===== src/rtl/touch_key_pkg.sv =====
// touch_key_pkg: decoder FSM state encoding, vending key codes and a compile-time max helper
package touch_key_pkg;
  typedef enum logic [1:0] {IDLE, DEBOUNCE, PRESSED, RELEASE} state_t;
  localparam logic [3:0] KEY_CONFIRM = 4'd14;
  localparam logic [3:0] KEY_CANCEL = 4'd15;
  function automatic int max2(input int a, input int b);
    return a > b ? a : b;
  endfunction
endpackage


===== src/rtl/touch_key_hitmap.sv =====
// touch_key_hitmap: combinational (i_x, i_y) -> o_hit and o_code = row*KEY_COLS+col, via 17-bit comparator chains
module touch_key_hitmap #(
  parameter logic [15:0] KEY_X0 = 16'd80,
  parameter logic [15:0] KEY_Y0 = 16'd120,
  parameter logic [15:0] KEY_W = 16'd160,
  parameter logic [15:0] KEY_H = 16'd80,
  parameter int KEY_COLS = 4,
  parameter int KEY_ROWS = 4
) (
  input  logic [15:0] i_x,
  input  logic [15:0] i_y,
  output logic        o_hit,
  output logic [3:0]  o_code
);
  logic [16:0] w_x, w_y;
  logic [1:0] w_col, w_row;
  assign w_x = {1'b0, i_x};
  assign w_y = {1'b0, i_y};
  assign o_hit = w_x >= 17'(KEY_X0) && w_x < 17'(KEY_X0) + 17'(KEY_COLS) * 17'(KEY_W) &&
                 w_y >= 17'(KEY_Y0) && w_y < 17'(KEY_Y0) + 17'(KEY_ROWS) * 17'(KEY_H);
  always_comb begin
    w_col = '0;
    w_row = '0;
    for (int n = 1; n < KEY_COLS; n++)
      if (w_x >= 17'(KEY_X0) + 17'(n) * 17'(KEY_W)) w_col = w_col + 2'd1;
    for (int n = 1; n < KEY_ROWS; n++)
      if (w_y >= 17'(KEY_Y0) + 17'(n) * 17'(KEY_H)) w_row = w_row + 2'd1;
  end
  assign o_code = 4'(int'(w_row) * KEY_COLS + int'(w_col));
endmodule


===== src/rtl/touch_key_decoder.sv =====
// touch_key_decoder: touch_valid/data{X,Y} -> debounced single-shot key_valid pulse, key_code, key_held
module touch_key_decoder
  import touch_key_pkg::*;
#(
  parameter logic [15:0] KEY_X0 = 16'd80,
  parameter logic [15:0] KEY_Y0 = 16'd120,
  parameter logic [15:0] KEY_W = 16'd160,
  parameter logic [15:0] KEY_H = 16'd80,
  parameter int KEY_COLS = 4,
  parameter int KEY_ROWS = 4,
  parameter int STABLE_CYC = 500000,
  parameter int RELEASE_CYC = 1000000
) (
  input  logic        clk,
  input  logic        rst,
  input  logic        touch_valid,
  input  logic [31:0] data,
  output logic        key_valid,
  output logic [3:0]  key_code,
  output logic        key_held
);
  localparam int CMAX = max2(STABLE_CYC, RELEASE_CYC);
  localparam int CW = $clog2(CMAX + 1);
  localparam logic [CW-1:0] C_MAX = CW'(CMAX);
  localparam logic [CW-1:0] C_ST = CW'(STABLE_CYC);
  localparam logic [CW-1:0] C_RL = CW'(RELEASE_CYC);
  state_t r_state, w_state;
  logic r_tv, r_fire, w_fire, w_hit;
  logic [15:0] r_x, r_y;
  logic [3:0] r_cand, w_cand, r_code, w_code;
  logic [CW-1:0] r_cnt, w_cnt, w_inc;
  touch_key_hitmap #(
    .KEY_X0(KEY_X0), .KEY_Y0(KEY_Y0), .KEY_W(KEY_W), .KEY_H(KEY_H),
    .KEY_COLS(KEY_COLS), .KEY_ROWS(KEY_ROWS)
  ) u_hitmap (
    .i_x(r_x),
    .i_y(r_y),
    .o_hit(w_hit),
    .o_code(w_code)
  );
  assign w_inc = r_cnt == C_MAX ? r_cnt : r_cnt + CW'(1);
  always_ff @(posedge clk or posedge rst) begin
    if (rst) begin
      r_tv <= 1'b0;
      r_x <= '0;
      r_y <= '0;
      r_state <= IDLE;
      r_cnt <= '0;
      r_cand <= '0;
      r_fire <= 1'b0;
      r_code <= '0;
    end else begin
      r_tv <= touch_valid;
      r_x <= data[31:16];
      r_y <= data[15:0];
      r_state <= w_state;
      r_cnt <= w_cnt;
      r_cand <= w_cand;
      r_fire <= w_fire;
      if (w_fire) r_code <= w_cand;
    end
  end
  // a count reaching its threshold is resolved in the same cycle it is formed, so the
  // pulse/release lands exactly STABLE_CYC/RELEASE_CYC samples after the first one
  always_comb begin
    w_state = r_state;
    w_cnt = r_cnt;
    w_cand = r_cand;
    w_fire = 1'b0;
    case (r_state)
      IDLE:
        if (r_tv && w_hit) begin
          w_cand = w_code;
          w_cnt = CW'(1);
          w_state = DEBOUNCE;
        end
      DEBOUNCE:
        if (!(r_tv && w_hit)) begin
          w_cnt = '0;
          w_state = IDLE;
        end else if (w_code != r_cand) begin
          w_cand = w_code;
          w_cnt = CW'(1);
        end else w_cnt = w_inc;
      PRESSED:
        if (!r_tv) begin
          w_cnt = CW'(1);
          w_state = RELEASE;
        end
      default:
        if (r_tv) begin
          w_cnt = '0;
          w_state = PRESSED;
        end else w_cnt = w_inc;
    endcase
    if (w_state == DEBOUNCE && w_cnt >= C_ST) begin
      w_fire = 1'b1;
      w_cnt = '0;
      w_state = PRESSED;
    end
    if (w_state == RELEASE && w_cnt >= C_RL) begin
      w_cnt = '0;
      w_state = IDLE;
    end
  end
  always_comb begin
    key_valid = r_fire;
    key_code = r_code;
    key_held = r_state == PRESSED || r_state == RELEASE;
  end
endmodule

===== config.mk =====
export PLATFORM = ihp-sg13g2
export DESIGN_NAME = touch_key_decoder
export DESIGN_NICKNAME = d
export VERILOG_FILES = /design/src/rtl/touch_key_pkg.sv /design/src/rtl/touch_key_hitmap.sv /design/src/rtl/touch_key_decoder.sv
export SDC_FILE = /design/constraint.sdc
export NUM_CORES = 1
export LEC_CHECK = 0
export BUFFER_PORTS_ARGS = -buffer_cell sg13g2_buf_2
export CORE_ASPECT_RATIO = 2
export CORE_MARGIN = 25
export CORE_UTILIZATION = 52
export CTS_CLUSTER_SIZE = 6
export DETAILED_ROUTE_END_ITERATION = 12
export GPL_TIMING_DRIVEN = 0
export HOLD_SLACK_MARGIN = 0.1
export PLACE_DENSITY = 0.85
export SLEW_MARGIN = 20
export SYNTH_ARGS = -nofsm -noshare
export SYNTH_HDL_FRONTEND = slang
export SYNTH_SLANG_ARGS = --single-unit

===== constraint.sdc =====
create_clock -name clk -period 1.9 [get_ports clk]
set_input_delay 0.095 -clock clk [delete_from_list [all_inputs] [get_ports clk]]
set_output_delay 0.095 -clock clk [all_outputs]
set_load 0.005 [all_outputs]

---- Yosys cells after proc, flatten, opt, wreduce, memory -nomap -nowiden ----
Cells that the tools add are included.
W data, S select, Z words.
storage, ports and cells
  flip-flop bits (word level) ............. 64
  bits of input ports ..................... 35
  output and inout port bits .............. 6
operators by class
  add/sub/neg operators ................... 6
  $lt $le $gt $ge ......................... 12
  equality and inequality tests ........... 7
  mux-type cells .......................... 27
  reduce and logical (&&, ||, !) cells .... 8
operator list
  cell                     count
  $mux W20                 8
  $pmux W20 S3             1
  $ge A16 B9 Y1 const B    3
  $ge A16 B7 Y1 const B    2
  $ge A16 B8 Y1 const B    2
  $add A20 B1 Y20 const B  1
  $eq A20 B20 Y1 const B   1
  $ge A20 B19 Y1 const B   1
  $ge A20 B20 Y1 const B   1
  $mux W2                  10
  $ge A16 B10 Y1 const B   1
  $lt A16 B10 Y1 const B   1
  $lt A16 B9 Y1 const B    1
  $mux W4                  3
  $pmux W4 S2              1
  $eq A2 B2 Y1 const B     3
  $logic_and A1 B1 Y1      6
  $pmux W2 S3              1
  $add A1 B1 Y2 const B    2
  $add A2 B1 Y2 const B    2
  $add A4 B2 Y4            1
  $eq A2 B1 Y1 const B     2
  $ne A4 B4 Y1             1
  $mux W1                  3
  other kinds (2)          2

---- Depth between registers and ports, before layout ----
Gate-level depths: netlist of the first run.
  depth after elaboration ................. 17
  mapped depth ............................ 14
  gate-level depth less buffers ........... 10

---- Modules after synthesis ----
A second synthesis of the first run with hierarchy kept.
unflattened totals
  cell total of the unflattened synthesis .. 322
  area, all modules ....................... 5,696.9 µm²
modules (own cells, without submodules)
  module             instances  cells an instance  area an instance (µm²)
  touch_key_decoder  1          281                5,297.8
  touch_key_hitmap   1          41                 399.1

---- Worst setup path after synthesis of the first run ----
OpenSTA, ideal clock, no wires.
  path type ............................... register -> register
  start ................................... reg r_cnt[2]
  end ..................................... reg r_cnt[5]
  setup time .............................. 0.116 ns
  arrival time ............................ 1.804 ns
  data required time ...................... 1.784 ns
  setup slack ............................. -0.020 ns
  cell stages (with the launch flop) ...... 13
  path buffers ............................ 2
  path through ............................ dfrbpq_1 > nand4_1 > nor3_2 > a21oi_1 > and2_1 > or4_1 > a21o_1 > a221oi_1 > o21ai_1 > a22oi_1 > buf_4 > buf_8 > and2_1
on the way
  word-level cells in the longest chain between the ends .. 11
  elaborated cells on any way between the ends .. 17
RTL lines
  what                                               line                      text
  start: declaration                                 touch_key_decoder.sv:31   logic [CW-1:0] r_cnt, w_cnt, w_inc;
  start signal: assignment                           touch_key_decoder.sv:57   r_cnt <= w_cnt;
  $add A20 B1 Y20 or $eq A20 B20 Y1 (tied branches)  touch_key_decoder.sv:41   assign w_inc = r_cnt == C_MAX ? r_cnt : r_cnt + CW'(1);
  $mux W20                                           touch_key_decoder.sv:41
  $mux W20                                           touch_key_decoder.sv:81   end else if (w_code != r_cand) begin
  $mux W20                                           touch_key_decoder.sv:78   if (!(r_tv && w_hit)) begin
  $pmux W20 S3 *                                     touch_key_decoder.sv:70   case (r_state)
  $ge A20 B19 Y1                                     touch_key_decoder.sv:96   if (w_state == DEBOUNCE && w_cnt >= C_ST) begin
  $logic_and A1 B1 Y1                                touch_key_decoder.sv:96
  $mux W20 or $mux W2 (tied branches)                touch_key_decoder.sv:96
  $ge A20 B20 Y1 or $eq A2 B2 Y1 (tied branches)     touch_key_decoder.sv:101  if (w_state == RELEASE && w_cnt >= C_RL) begin
  $logic_and A1 B1 Y1                                touch_key_decoder.sv:101
  $mux W20 *                                         touch_key_decoder.sv:101
  net w_cnt[5]                                       touch_key_decoder.sv:31
The timed path passes the listed nets; every way through them passes the cells marked *.
A chain may end at the register's enable or synchronous reset.

---- Worst setup path in the final report of the first run ----
  start ................................... reg r_x[14]
  end ..................................... reg r_cnt[5]
on the way
  word-level cells in the longest chain between the ends .. 17
  elaborated cells on any way between the ends .. 32
RTL lines
  what                                            line                      text
  start: declaration                              touch_key_decoder.sv:29   logic [15:0] r_x, r_y;
  start signal: assignment                        touch_key_decoder.sv:54   r_x <= data[31:16];
  $ge A16 B8 Y1                                   touch_key_hitmap.sv:25    if (w_x >= 17'(KEY_X0) + 17'(n) * 17'(KEY_W)) w_col = w_col + 2'd1;
  $mux W1                                         touch_key_hitmap.sv:25
  $add A1 B1 Y2                                   touch_key_hitmap.sv:25
  $mux W2                                         touch_key_hitmap.sv:25
  $add A2 B1 Y2                                   touch_key_hitmap.sv:25
  $mux W2                                         touch_key_hitmap.sv:25
  $add A4 B2 Y4                                   touch_key_hitmap.sv:29    assign o_code = 4'(int'(w_row) * KEY_COLS + int'(w_col));
  $ne A4 B4 Y1                                    touch_key_decoder.sv:81
  [... 2 more ...]                                n/a
  $pmux W20 S3                                    touch_key_decoder.sv:70
  $ge A20 B19 Y1                                  touch_key_decoder.sv:96
  $logic_and A1 B1 Y1                             touch_key_decoder.sv:96
  $mux W20 or $mux W2 (tied branches)             touch_key_decoder.sv:96
  $ge A20 B20 Y1 or $eq A2 B2 Y1 (tied branches)  touch_key_decoder.sv:101
  $logic_and A1 B1 Y1                             touch_key_decoder.sv:101
  $mux W20 *                                      touch_key_decoder.sv:101
  net w_cnt[5]                                    touch_key_decoder.sv:31
Marked as above.

==> impl_metrics.env, run 1 <==
export IMPL_final_cell_mix="buf_1, buf_2, dfrbpq_1"
export IMPL_syn_area_sq_um=5690
export IMPL_reg2reg_depth=19
export IMPL_wirelength_um=19000
export IMPL_leakage_nw=237
export IMPL_start_util_pct=54.0
export IMPL_fin_nets=557
export IMPL_ios=41
export IMPL_syn_nets=384
export IMPL_synth_top_flop_cell="dfrbpq_1"
export IMPL_clockBufferDepth=2
export IMPL_cts_root_buf="buf_8"
export IMPL_outcome="finished with violations"
export IMPL_min_path_type="in2async"
export IMPL_grt_pass1_vias=3532
export IMPL_drive_above_1_share_pct=22.8
export IMPL_clk_insertion_delay_late_ns=0.29
export IMPL_reg2reg_setup_slack_ns=-0.66
export IMPL_area_delta_synth_final_pct=46.2
export IMPL_num_fill_cells=299
export IMPL_multiInputGateArea_sq_um=2800
export IMPL_period_minus_slack_ns=2.56
export IMPL_maxCapViolCount=0
export IMPL_yosys_area_share_simple_pct=27.3
export IMPL_seq_area_frac_synth_pct=49.1
export IMPL_yosysTopAreaCell="dfrbpq_1"
export IMPL_irDropWorstVdd_mv=5.77
export IMPL_violations="max-fanout violations, negative setup slack"
export IMPL_whs_ns=0.190
export IMPL_synth_area_leaders="dfrbpq_1, a21oi_1, and2_1"
export IMPL_dieArea_sq_um=24500
export IMPL_synth_top_area_share_pct=49.1
export IMPL_hold_viol_final=0
export IMPL_grt_max_degree=17
export IMPL_rr_startpoint="r_x[14]$_DFF_PP0_"
export IMPL_pwr_share_seq_pct=45.8
export IMPL_switching_power_mw=0.594
export IMPL_dp_slack_ns=-0.903
export IMPL_rows=38
export IMPL_cts_buffers_inserted=17
export IMPL_critPathCaptureType="flop"
export IMPL_vias_per_cell=7.58
export IMPL_p_comb_share_pct=3.1
export IMPL_synth_xor_area_share_pct=2.55
export IMPL_internal_power_mw=3.01
export IMPL_regArea_sq_um=2800
export IMPL_worstPathRequired_ns=2.07
export IMPL_htree_levels=4
export IMPL_wl_per_cell_um=35.6
export IMPL_grt_pass1_wl_um=25900
export IMPL_die_w_um=124
export IMPL_cts_sinks=57
export IMPL_relSlewSlack_pct=85.7
export IMPL_place_hpwl_um=8990
export IMPL_final_common_cell="buf_1"
export IMPL_cts_tree="done"
export IMPL_fanout_violations=1
export IMPL_dpl_cell_count=397
export IMPL_yosysUniqueCellTypes=34
export IMPL_ys_seq_elements=57
export IMPL_critPathLaunchType="flop"
export IMPL_synth_compound_area_share_pct=16.6
export IMPL_setup_ws_ns=-0.659
export IMPL_die_h_um=198
export IMPL_power_total_mw=3.60
export IMPL_critPathMaxFanout=8
export IMPL_drt_initial_drc_count=401
export IMPL_worstSetupPathType="reg2reg"
export IMPL_routabilityCongestion=0.501
export IMPL_grt_overflow=0
export IMPL_p_per_area_nw_per_um2=433
export IMPL_io_buffer_count=33
export IMPL_num_antenna_cells=0
export IMPL_synth_comb_area_leader="simple AND/OR/NAND/NOR gates"
export IMPL_yosys_warnings=1
export IMPL_fin_crit_sh_pct=135
export IMPL_grt_usage_pct=9.77
export IMPL_r2r_end="r_cnt[5]$_DFF_PP0_"
export IMPL_worst_pin_slew_ns=0.357
export IMPL_vias=4056
export IMPL_cts_clk_slew_worst_paths_ns=0.03
export IMPL_core_area_sq_um=10500
export IMPL_firstDrtPassIters=5
export IMPL_switching_share_pct=16.5
export IMPL_final_setup_viol_count=27
export IMPL_syn_area_per_cell_sq_um=16.3
export IMPL_postRouteAntennaNets=0
export IMPL_fmaxAchievable_mhz=391
export IMPL_arrival_ns=2.73
export IMPL_drc=0
export IMPL_clkPwrFrac_pct=51.1
export IMPL_drv_slew=0
export IMPL_clock_skew_final_ns=0.00570
export IMPL_grt_setup_unrepaired="yes"
export IMPL_muxShareOfSynthArea_pct=1.28
export IMPL_finalNonFillerCells=535
export IMPL_n_tap_cell=0
export IMPL_synth_cells=349
export IMPL_antenna_found_initial=0
## registers in the layout, summed over array words and instances, names as in the netlist
name and count:
r_y 13, key_code 4, r_tv 1, r_cnt 20, key_valid 1, r_x 12
r_cand 4, r_state 2
## layout make-up
| type | instances | area share, % |
|---|---|---|
| sequential | 57 | 33.6 |
| multi-input combinational | 270 | 33.6 |
| timing repair buffer | 154 | 19.9 |
| clock buffer | 25 | 9.70 |
| buffer | 9 | 1.72 |
| inverter | 13 | 0.916 |
| clock inverter | 7 | 0.458 |
## metrics by stage
step	setup TNS (ns)	utilization, %	cell area [sq um]
finish	-15.86	78.9	8320
global route	-18.51	78.9	8320
CTS	-6.45	76.3	8050
detailed placement	-16.33	57.9	6110
global placement	-9.06	56.9	6000
floorplan	-0.00313	-	5700
## timing repair
item / CTS / global route
endpoints found under the hold margin: 26 / 0
setup buffers: 64 / 23
resized for setup: 34 / 22
hold buffers: 26 / 0
pin swaps: 29 / 22
setup endpoints to repair: 27 / 27
## critical path, cell delays in order, from the launching register on
cell      delay [ns]
dfrbpq_1        0.19
nor4_2          0.19
buf_2           0.15
nand3_1         0.12
a221oi_1        0.14
buf_2           0.14
xnor2_1         0.09
buf_2           0.12
or4_1           0.12
buf_8           0.08
buf_4           0.10
a21oi_1         0.11
o21ai_1         0.13
nand3b_1        0.17
a22oi_1         0.14
buf_4           0.14
buf_16          0.08
buf_16          0.07
buf_16          0.07
and2_1          0.09
## power by group through the flow
stage / Combinational, mW / Clock [mW] / Sequential, mW
finish: 0.112 / 1.84 / 1.65
global route: 0.119 / 1.90 / 1.65
CTS: 0.0984 / 1.82 / 1.65
detailed placement: 0.0613 / 0 / 1.66
global placement: 0.0526 / 0 / 1.66
floorplan: 0.0309 / 0 / 1.66
## layer usage
layer	share of wire [%]	GRT usage (%)	vias to the layer above	wire length (um)
Metal4	23	4.82	27	4420
Metal2	44	26.6	1865	8370
Metal3	32	10.4	509	6160
Metal1	-	-	1655	-
Metal5	0.50	0	-	95
## logic make-up after synthesis
kind of cell | after synthesis
compound gates | 93
mux | 4
xor+xnor | 10
flops | 57
simple gates | 163
buf+inv | 22
## worst max path at each step
stage,startpoint,end,slack (ns),depth (start not counted)
after floorplan,r_y[10]$_DFF_PP0_,r_cnt[5]$_DFF_PP0_,-0.0004,12
after global placement,r_x[12]$_DFF_PP0_,r_cnt[12]$_DFF_PP0_,-0.39,12
after detailed placement,r_y[14]$_DFF_PP0_,r_cnt[12]$_DFF_PP0_,-0.90,15
after CTS,r_x[4]$_DFF_PP0_,r_cnt[12]$_DFF_PP0_,-0.31,17
after global routing,r_x[14]$_DFF_PP0_,r_cnt[5]$_DFF_PP0_,-0.76,18
final,r_x[14]$_DFF_PP0_,r_cnt[5]$_DFF_PP0_,-0.66,19
## cell usage after synthesis, types with 6 or more instances
cell type / instances
nor2_1: 29
a221oi_1: 7
nor3_1: 7
a21oi_1: 35
xnor2_1: 7
nand2b_1: 6
a22oi_1: 10
inv_1: 13
nand4_1: 8
nor2b_1: 8
or2_1: 6
o21ai_1: 29
and2_1: 29
a21o_1: 11
nand3_1: 11
nand2_1: 27
dfrbpq_1: 57
Note: power is estimated with default switching activity, not from simulation.
==> run 2, diff against run 1 <==
--- a/config.mk
+++ b/config.mk
@@ -5,7 +5,7 @@
 export SDC_FILE = /design/constraint.sdc
 export NUM_CORES = 1
 export LEC_CHECK = 0
-export BUFFER_PORTS_ARGS = -buffer_cell sg13g2_buf_2
+export BUFFER_PORTS_ARGS = -buffer_cell sg13g2_buf_4
 export CORE_ASPECT_RATIO = 2
 export CORE_MARGIN = 25
 export CORE_UTILIZATION = 52
==> run 2 against run 1 <==
Net effect: the run still ends with max-fanout violations, negative setup slack unresolved; via count fell by 6.1%; critical path depth shrank 5; clock-buffer cell count unchanged; core utilization decreased by 1.9 points; combinational power grew 9.8%; critical endpoint is now r_cnt[0]$_DFF_PP0_.
==> impl_metrics.env, run 2 (synthesis gave the netlist of run 1 again) <==
export IMPL_outcome="finished with violations"
export IMPL_violations="max-fanout violations, negative setup slack"
export IMPL_min_path_type="in2async"
export IMPL_final_setup_viol_count=27
export IMPL_irDropWorstVdd_mv=9.67
export IMPL_rr_startpoint="r_y[10]$_DFF_PP0_"
export IMPL_area_delta_synth_final_pct=42.7
export IMPL_vias_per_cell=7.57
export IMPL_cts_root_buf="buf_8"
export IMPL_postRouteAntennaNets=0
export IMPL_power_total_mw=3.61
export IMPL_cts_sinks=57
export IMPL_num_antenna_cells=0
export IMPL_fin_crit_sh_pct=136
export IMPL_critPathCaptureType="flop"
export IMPL_drv_slew=0
export IMPL_switching_share_pct=16.2
export IMPL_cts_buffers_inserted=17
export IMPL_critPathBufInv=4
export IMPL_relSlewSlack_pct=83.1
export IMPL_reg2reg_setup_slack_ns=-0.69
export IMPL_cts_clk_slew_worst_paths_ns=0.03
export IMPL_ios=41
export IMPL_reg2reg_depth=14
export IMPL_grt_setup_unrepaired="yes"
export IMPL_wl_per_cell_um=36.2
export IMPL_wirelength_um=18200
export IMPL_clkPwrFrac_pct=50.8
export IMPL_cp_cell_sequence="nor4_2 > buf_1 > and3_1 > a221oi_1 > a21o_2 > or4_1 > o21ai_1 > a221oi_1 > o21ai_1 > a22oi_1 > buf_4 > buf_8 > buf_16 > and2_1"
export IMPL_period_minus_slack_ns=2.59
export IMPL_grt_pass1_vias=3395
export IMPL_routabilityCongestion=0.501
export IMPL_crit_path_max_incr_delay_ns=0.30
export IMPL_setup_ws_ns=-0.685
export IMPL_final_cell_mix="buf_1, dfrbpq_1, buf_4"
export IMPL_clk_insertion_delay_late_ns=0.30
export IMPL_grt_max_degree=17
export IMPL_largest_reg_flops=20
export IMPL_n_tap_cell=0
export IMPL_r2r_end="r_cnt[0]$_DFF_PP0_"
export IMPL_place_area_sq_um=6290
export IMPL_critPathMaxFanout=8
export IMPL_worst_pin_slew_ns=0.423
export IMPL_critPathSlowestCell="or4_1"
export IMPL_fanout_violations=1
export IMPL_place_hpwl_um=9070
export IMPL_worstPathRequired_ns=2.08
export IMPL_final_common_cell="buf_1"
export IMPL_io_buffer_count=33
export IMPL_dieArea_sq_um=24500
export IMPL_rows=38
export IMPL_p_comb_share_pct=3.4
export IMPL_antenna_found_initial=0
export IMPL_grt_pass1_wl_um=25100
export IMPL_maxCapViolCount=0
export IMPL_start_util_pct=54.0
export IMPL_drt_initial_drc_count=567
export IMPL_arrival_ns=2.76
export IMPL_die_h_um=198
export IMPL_leakage_nw=242
export IMPL_grt_overflow=0
export IMPL_switching_power_mw=0.586
export IMPL_grt_usage_pct=9.56
export IMPL_regMostFlops="r_cnt"
export IMPL_vias=3809
export IMPL_critPathLaunchType="flop"
export IMPL_clock_skew_final_ns=0.00906
export IMPL_die_w_um=124
export IMPL_cts_tree="done"
export IMPL_drive_above_1_share_pct=20.5
export IMPL_top_regs="r_cnt: 20 flops, r_y: 13 flops, r_x: 12 flops"
export IMPL_worstSetupPathType="reg2reg"
export IMPL_clockBufferDepth=2
export IMPL_num_fill_cells=350
export IMPL_pwr_share_seq_pct=45.8
export IMPL_p_per_area_nw_per_um2=444
export IMPL_firstDrtPassIters=7
export IMPL_core_area_sq_um=10500
export IMPL_drc=0
export IMPL_fin_nets=525
export IMPL_fmaxAchievable_mhz=387
export IMPL_path_delay_family="compound AO/OA/AOI/OAI gates"
export IMPL_htree_levels=4
export IMPL_hold_viol_final=0
export IMPL_final_cell_area_sq_um=8120
export IMPL_internal_power_mw=3.02
run 2: layout make-up:
type | count | area [sq um] | share of cell area, %
plain buffers | 8 | 98.0 | 1.21
multi-input cells | 270 | 2790 | 34.3
inverters | 13 | 70.8 | 0.871
flip-flops and latches | 57 | 2800 | 34.4
clock inverters | 7 | 38.1 | 0.469
clock buffers | 25 | 807 | 9.94
repair buffers | 123 | 1520 | 18.8
run 2: power groups by stage:
stage | combinational (mW) | clock (mW) | sequential, mW
finish | 0.123 | 1.83 | 1.65
global route | 0.130 | 1.89 | 1.65
CTS | 0.109 | 1.82 | 1.65
detailed placement | 0.0727 | 0 | 1.66
global placement | 0.0645 | 0 | 1.66
floorplan | 0.0309 | 0 | 1.66
run 2: worst min-delay path, cell delays in order:
cell	delay [ns]
buf_4	0.06
inv_1	0.03
buf_1	0.14
run 2: metal layers:
metal   global-route usage (%)  up-vias  wire [um]
Metal1                       -     1595          -
Metal2                    25.6     1754       8190
Metal3                    10.1      441       5880
Metal4                    5.20       19       4090
Metal5                       0        -         54
run 2: metrics by stage:
step | TNS [ns] | utilization, % | hold slack [ns] | setup WS [ns] | std cells
after floorplan | -0.00313 | - | 0.127 | -0.000354 | 349
after global placement | -8.96 | 58.6 | 0.187 | -0.389 | 382
after detailed placement | -16.20 | 59.6 | 0.187 | -0.893 | 397
after CTS | -7.12 | 74.9 | 0.163 | -0.322 | 488
after global routing | -19.04 | 77.0 | 0.173 | -0.790 | 503
final | -17.02 | 77.0 | 0.168 | -0.685 | 503
run 2: worst max path at each step:
stage	to	slack, ns	cells past startpoint	from
finish	r_cnt[0]$_DFF_PP0_	-0.69	14	r_y[10]$_DFF_PP0_
global route	r_cnt[10]$_DFF_PP0_	-0.79	17	r_x[6]$_DFF_PP0_
CTS	r_cnt[10]$_DFF_PP0_	-0.32	17	r_x[10]$_DFF_PP0_
detailed placement	r_cnt[5]$_DFF_PP0_	-0.89	15	r_y[10]$_DFF_PP0_
global placement	r_cnt[12]$_DFF_PP0_	-0.39	12	r_x[12]$_DFF_PP0_
floorplan	r_cnt[5]$_DFF_PP0_	-0.0004	12	r_y[10]$_DFF_PP0_
run 2: what timing repair did:
item                                    CTS  global route
endpoints found under the hold margin    26             0
setup buffers                            35            18
resized for setup                        13            20
pin swaps                                21            20
endpoints found under the setup margin   27            27
hold buffers                             26             0
==> run 3, diff against run 2 <==
--- a/config.mk
+++ b/config.mk
@@ -6,8 +6,8 @@
 export NUM_CORES = 1
 export LEC_CHECK = 0
 export BUFFER_PORTS_ARGS = -buffer_cell sg13g2_buf_4
+export CAP_MARGIN = 25
 export CORE_ASPECT_RATIO = 2
-export CORE_MARGIN = 25
 export CORE_UTILIZATION = 52
 export CTS_CLUSTER_SIZE = 6
 export DETAILED_ROUTE_END_ITERATION = 12
==> constraint.sdc (replaced) <==
create_clock -name clk -period 1.9 [get_ports clk]
set_input_delay 0.095 -clock clk [delete_from_list [all_inputs] [get_ports clk]]
set_output_delay 0.095 -clock clk [all_outputs]
set_load 0.05 [all_outputs]
==> run 3 against run 2 <==
Net effect: the run still ends with max-fanout violations, negative setup slack unresolved; combinational power is 4% higher; first-iteration DRC count shrank 2.8%; design area up 1.4%; routed wire length grew 4.0%; clock power about the same; die area is 19% lower; critical endpoint is now r_cnt[11]$_DFF_PP0_; non-clock buffer count grew 3.
==> impl_metrics.env, run 3 (synthesis gave the netlist of run 1 again) <==
export IMPL_min_path_type="in2async"
export IMPL_critPathMaxFanout=8
export IMPL_drc=0
export IMPL_cts_buffers_inserted=17
export IMPL_antenna_found_initial=0
export IMPL_top_usage_layer="Metal2"
export IMPL_final_cell_area_sq_um=8240
export IMPL_postRouteAntennaNets=0
export IMPL_cts_tree="done"
export IMPL_drive_above_1_share_pct=22.5
export IMPL_core_area_sq_um=10500
export IMPL_clock_skew_final_ns=0.00936
export IMPL_worst_pin_slew_ns=0.350
export IMPL_violations="max-fanout violations, negative setup slack"
export IMPL_fmaxAchievable_mhz=374
export IMPL_tns_ns=-19.16
export IMPL_finalNonFillerCells=506
export IMPL_wirelength_um=18900
export IMPL_firstDrtPassIters=4
export IMPL_metal4_usage_pct=4.26
export IMPL_crit_path_max_incr_delay_ns=0.26
export IMPL_largest_reg_flops=20
export IMPL_vias_per_cell=7.73
export IMPL_grt_pass1_vias=3449
export IMPL_clk_insertion_delay_late_ns=0.30
export IMPL_maxCapViolCount=0
export IMPL_grt_max_degree=17
export IMPL_wl_metal4_um=4350
export IMPL_reg2reg_depth=18
export IMPL_p_per_area_nw_per_um2=442
export IMPL_arrival_ns=2.85
export IMPL_top_regs="r_cnt: 20 flops, r_y: 13 flops, r_x: 12 flops"
export IMPL_reg2reg_setup_slack_ns=-0.77
export IMPL_die_w_um=109
export IMPL_place_hpwl_um=8920
export IMPL_grt_usage_pct=11.6
export IMPL_routedLengthmetal2_um=8470
export IMPL_final_cell_mix="buf_1, dfrbpq_1, buf_4"
export IMPL_relSlewSlack_pct=86.0
export IMPL_rr_startpoint="r_x[10]$_DFF_PP0_"
export IMPL_worstSetupPathType="reg2reg"
export IMPL_period_minus_slack_ns=2.67
export IMPL_r2r_end="r_cnt[11]$_DFF_PP0_"
export IMPL_fin_crit_sh_pct=141
export IMPL_wl_per_cell_um=37.4
export IMPL_cts_clk_slew_worst_paths_ns=0.03
export IMPL_htree_levels=4
export IMPL_rows=38
export IMPL_grt_pass1_wl_um=24700
export IMPL_regMostFlops="r_cnt"
export IMPL_die_h_um=183
export IMPL_grtUsagemetal3_pct=13.0
export IMPL_num_antenna_cells=0
export IMPL_ios=41
export IMPL_dieArea_sq_um=19900
export IMPL_clockBufferDepth=2
export IMPL_final_setup_viol_count=27
export IMPL_routabilityCongestion=0.513
export IMPL_hold_viol_final=0
export IMPL_wl_metal3_um=6090
export IMPL_irDropWorstVdd_mv=4.74
export IMPL_vias=3913
export IMPL_dpl_cell_count=397
export IMPL_worstPathRequired_ns=2.08
export IMPL_io_buffer_count=33
export IMPL_critPathLaunchType="flop"
export IMPL_final_common_cell="buf_1"
export IMPL_fin_nets=528
export IMPL_drv_slew=0
export IMPL_drt_initial_drc_count=551
export IMPL_fanout_violations=1
export IMPL_leakage_nw=239
export IMPL_cp_cell_sequence="nor4_2 > buf_2 > nand3_1 > a221oi_1 > buf_2 > xnor2_1 > buf_2 > or4_1 > buf_8 > o21ai_1 > a221oi_1 > o21ai_1 > a22oi_1 > buf_4 > buf_16 > buf_16 > buf_16 > and2_1"
export IMPL_start_util_pct=54.0
export IMPL_grt_overflow=0
export IMPL_critPathCaptureType="flop"
export IMPL_setup_ws_ns=-0.772
export IMPL_power_total_mw=3.64
export IMPL_metal2_usage_pct=32.7
export IMPL_outcome="finished with violations"
export IMPL_area_delta_synth_final_pct=44.7
export IMPL_cts_sinks=57
export IMPL_critPathSlowestCell="or4_1"
export IMPL_cts_root_buf="buf_8"
export IMPL_grt_setup_unrepaired="yes"
export IMPL_n_tap_cell=0
export IMPL_place_area_sq_um=6290
run 3: how the worst max path moves through the flow:
stage	end	start	cells past startpoint	slack [ns]
floorplan	r_cnt[5]$_DFF_PP0_	r_y[10]$_DFF_PP0_	12	-0.0004
global placement	r_cnt[12]$_DFF_PP0_	r_x[12]$_DFF_PP0_	12	-0.37
detailed placement	r_cnt[11]$_DFF_PP0_	r_y[10]$_DFF_PP0_	16	-0.88
CTS	r_cnt[11]$_DFF_PP0_	r_x[10]$_DFF_PP0_	17	-0.31
global route	r_cnt[11]$_DFF_PP0_	r_x[10]$_DFF_PP0_	18	-0.93
finish	r_cnt[11]$_DFF_PP0_	r_x[10]$_DFF_PP0_	18	-0.77
run 3: worst max-delay path: cells and delay by family, from the launching register on:
kind	cells	cell delay, ns
xor gates and xnor gates	1	0.14
AOI/OAI and AO/OA	5	0.67
buffers and inverters	8	0.87
and+or+nand+nor	4	0.66
DFF	1	0.21
run 3: layout make-up:
| cell class | instances | area (sq um) |
|---|---|---|
| Clock inverter | 7 | 38.1 |
| Fill cell | 332 | 2310 |
| Timing Repair Buffer | 125 | 1580 |
| Clock buffer | 25 | 807 |
| Sequential cell | 57 | 2810 |
| Buffer | 9 | 143 |
| Multi-Input combinational cell | 270 | 2790 |
| Inverter | 13 | 72.6 |
run 3: report_power, final:
group	internal [mW]	switching (mW)	total, mW
clock	1.32	0.544	1.86
sequential	1.63	0.0191	1.65
combinational	0.0723	0.0559	0.128
run 3: repair_timing:
action                     CTS  global route
hold buffers                26             0
setup endpoints to repair   27            27
resized for setup           19            23
hold endpoints to repair    26             0
pin swaps                   30            21
setup buffers               39            13
run 3: routing by layer:
metal,part of all wire (%),vias up
Metal5,0.20,-
Metal4,23,15
Metal3,32,495
Metal2,45,1808
Metal1,-,1595
run 3: per-stage QoR:
stage	utilization [%]	hold slack, ns	setup WS, ns
3_3_place_gp	58.6	0.187	-0.372
5_1_grt	78.1	0.169	-0.925
2_1_floorplan	-	0.127	-0.000354
6_report	78.1	0.187	-0.772
3_5_place_dp	59.6	0.187	-0.877
4_1_cts	76.2	0.165	-0.312
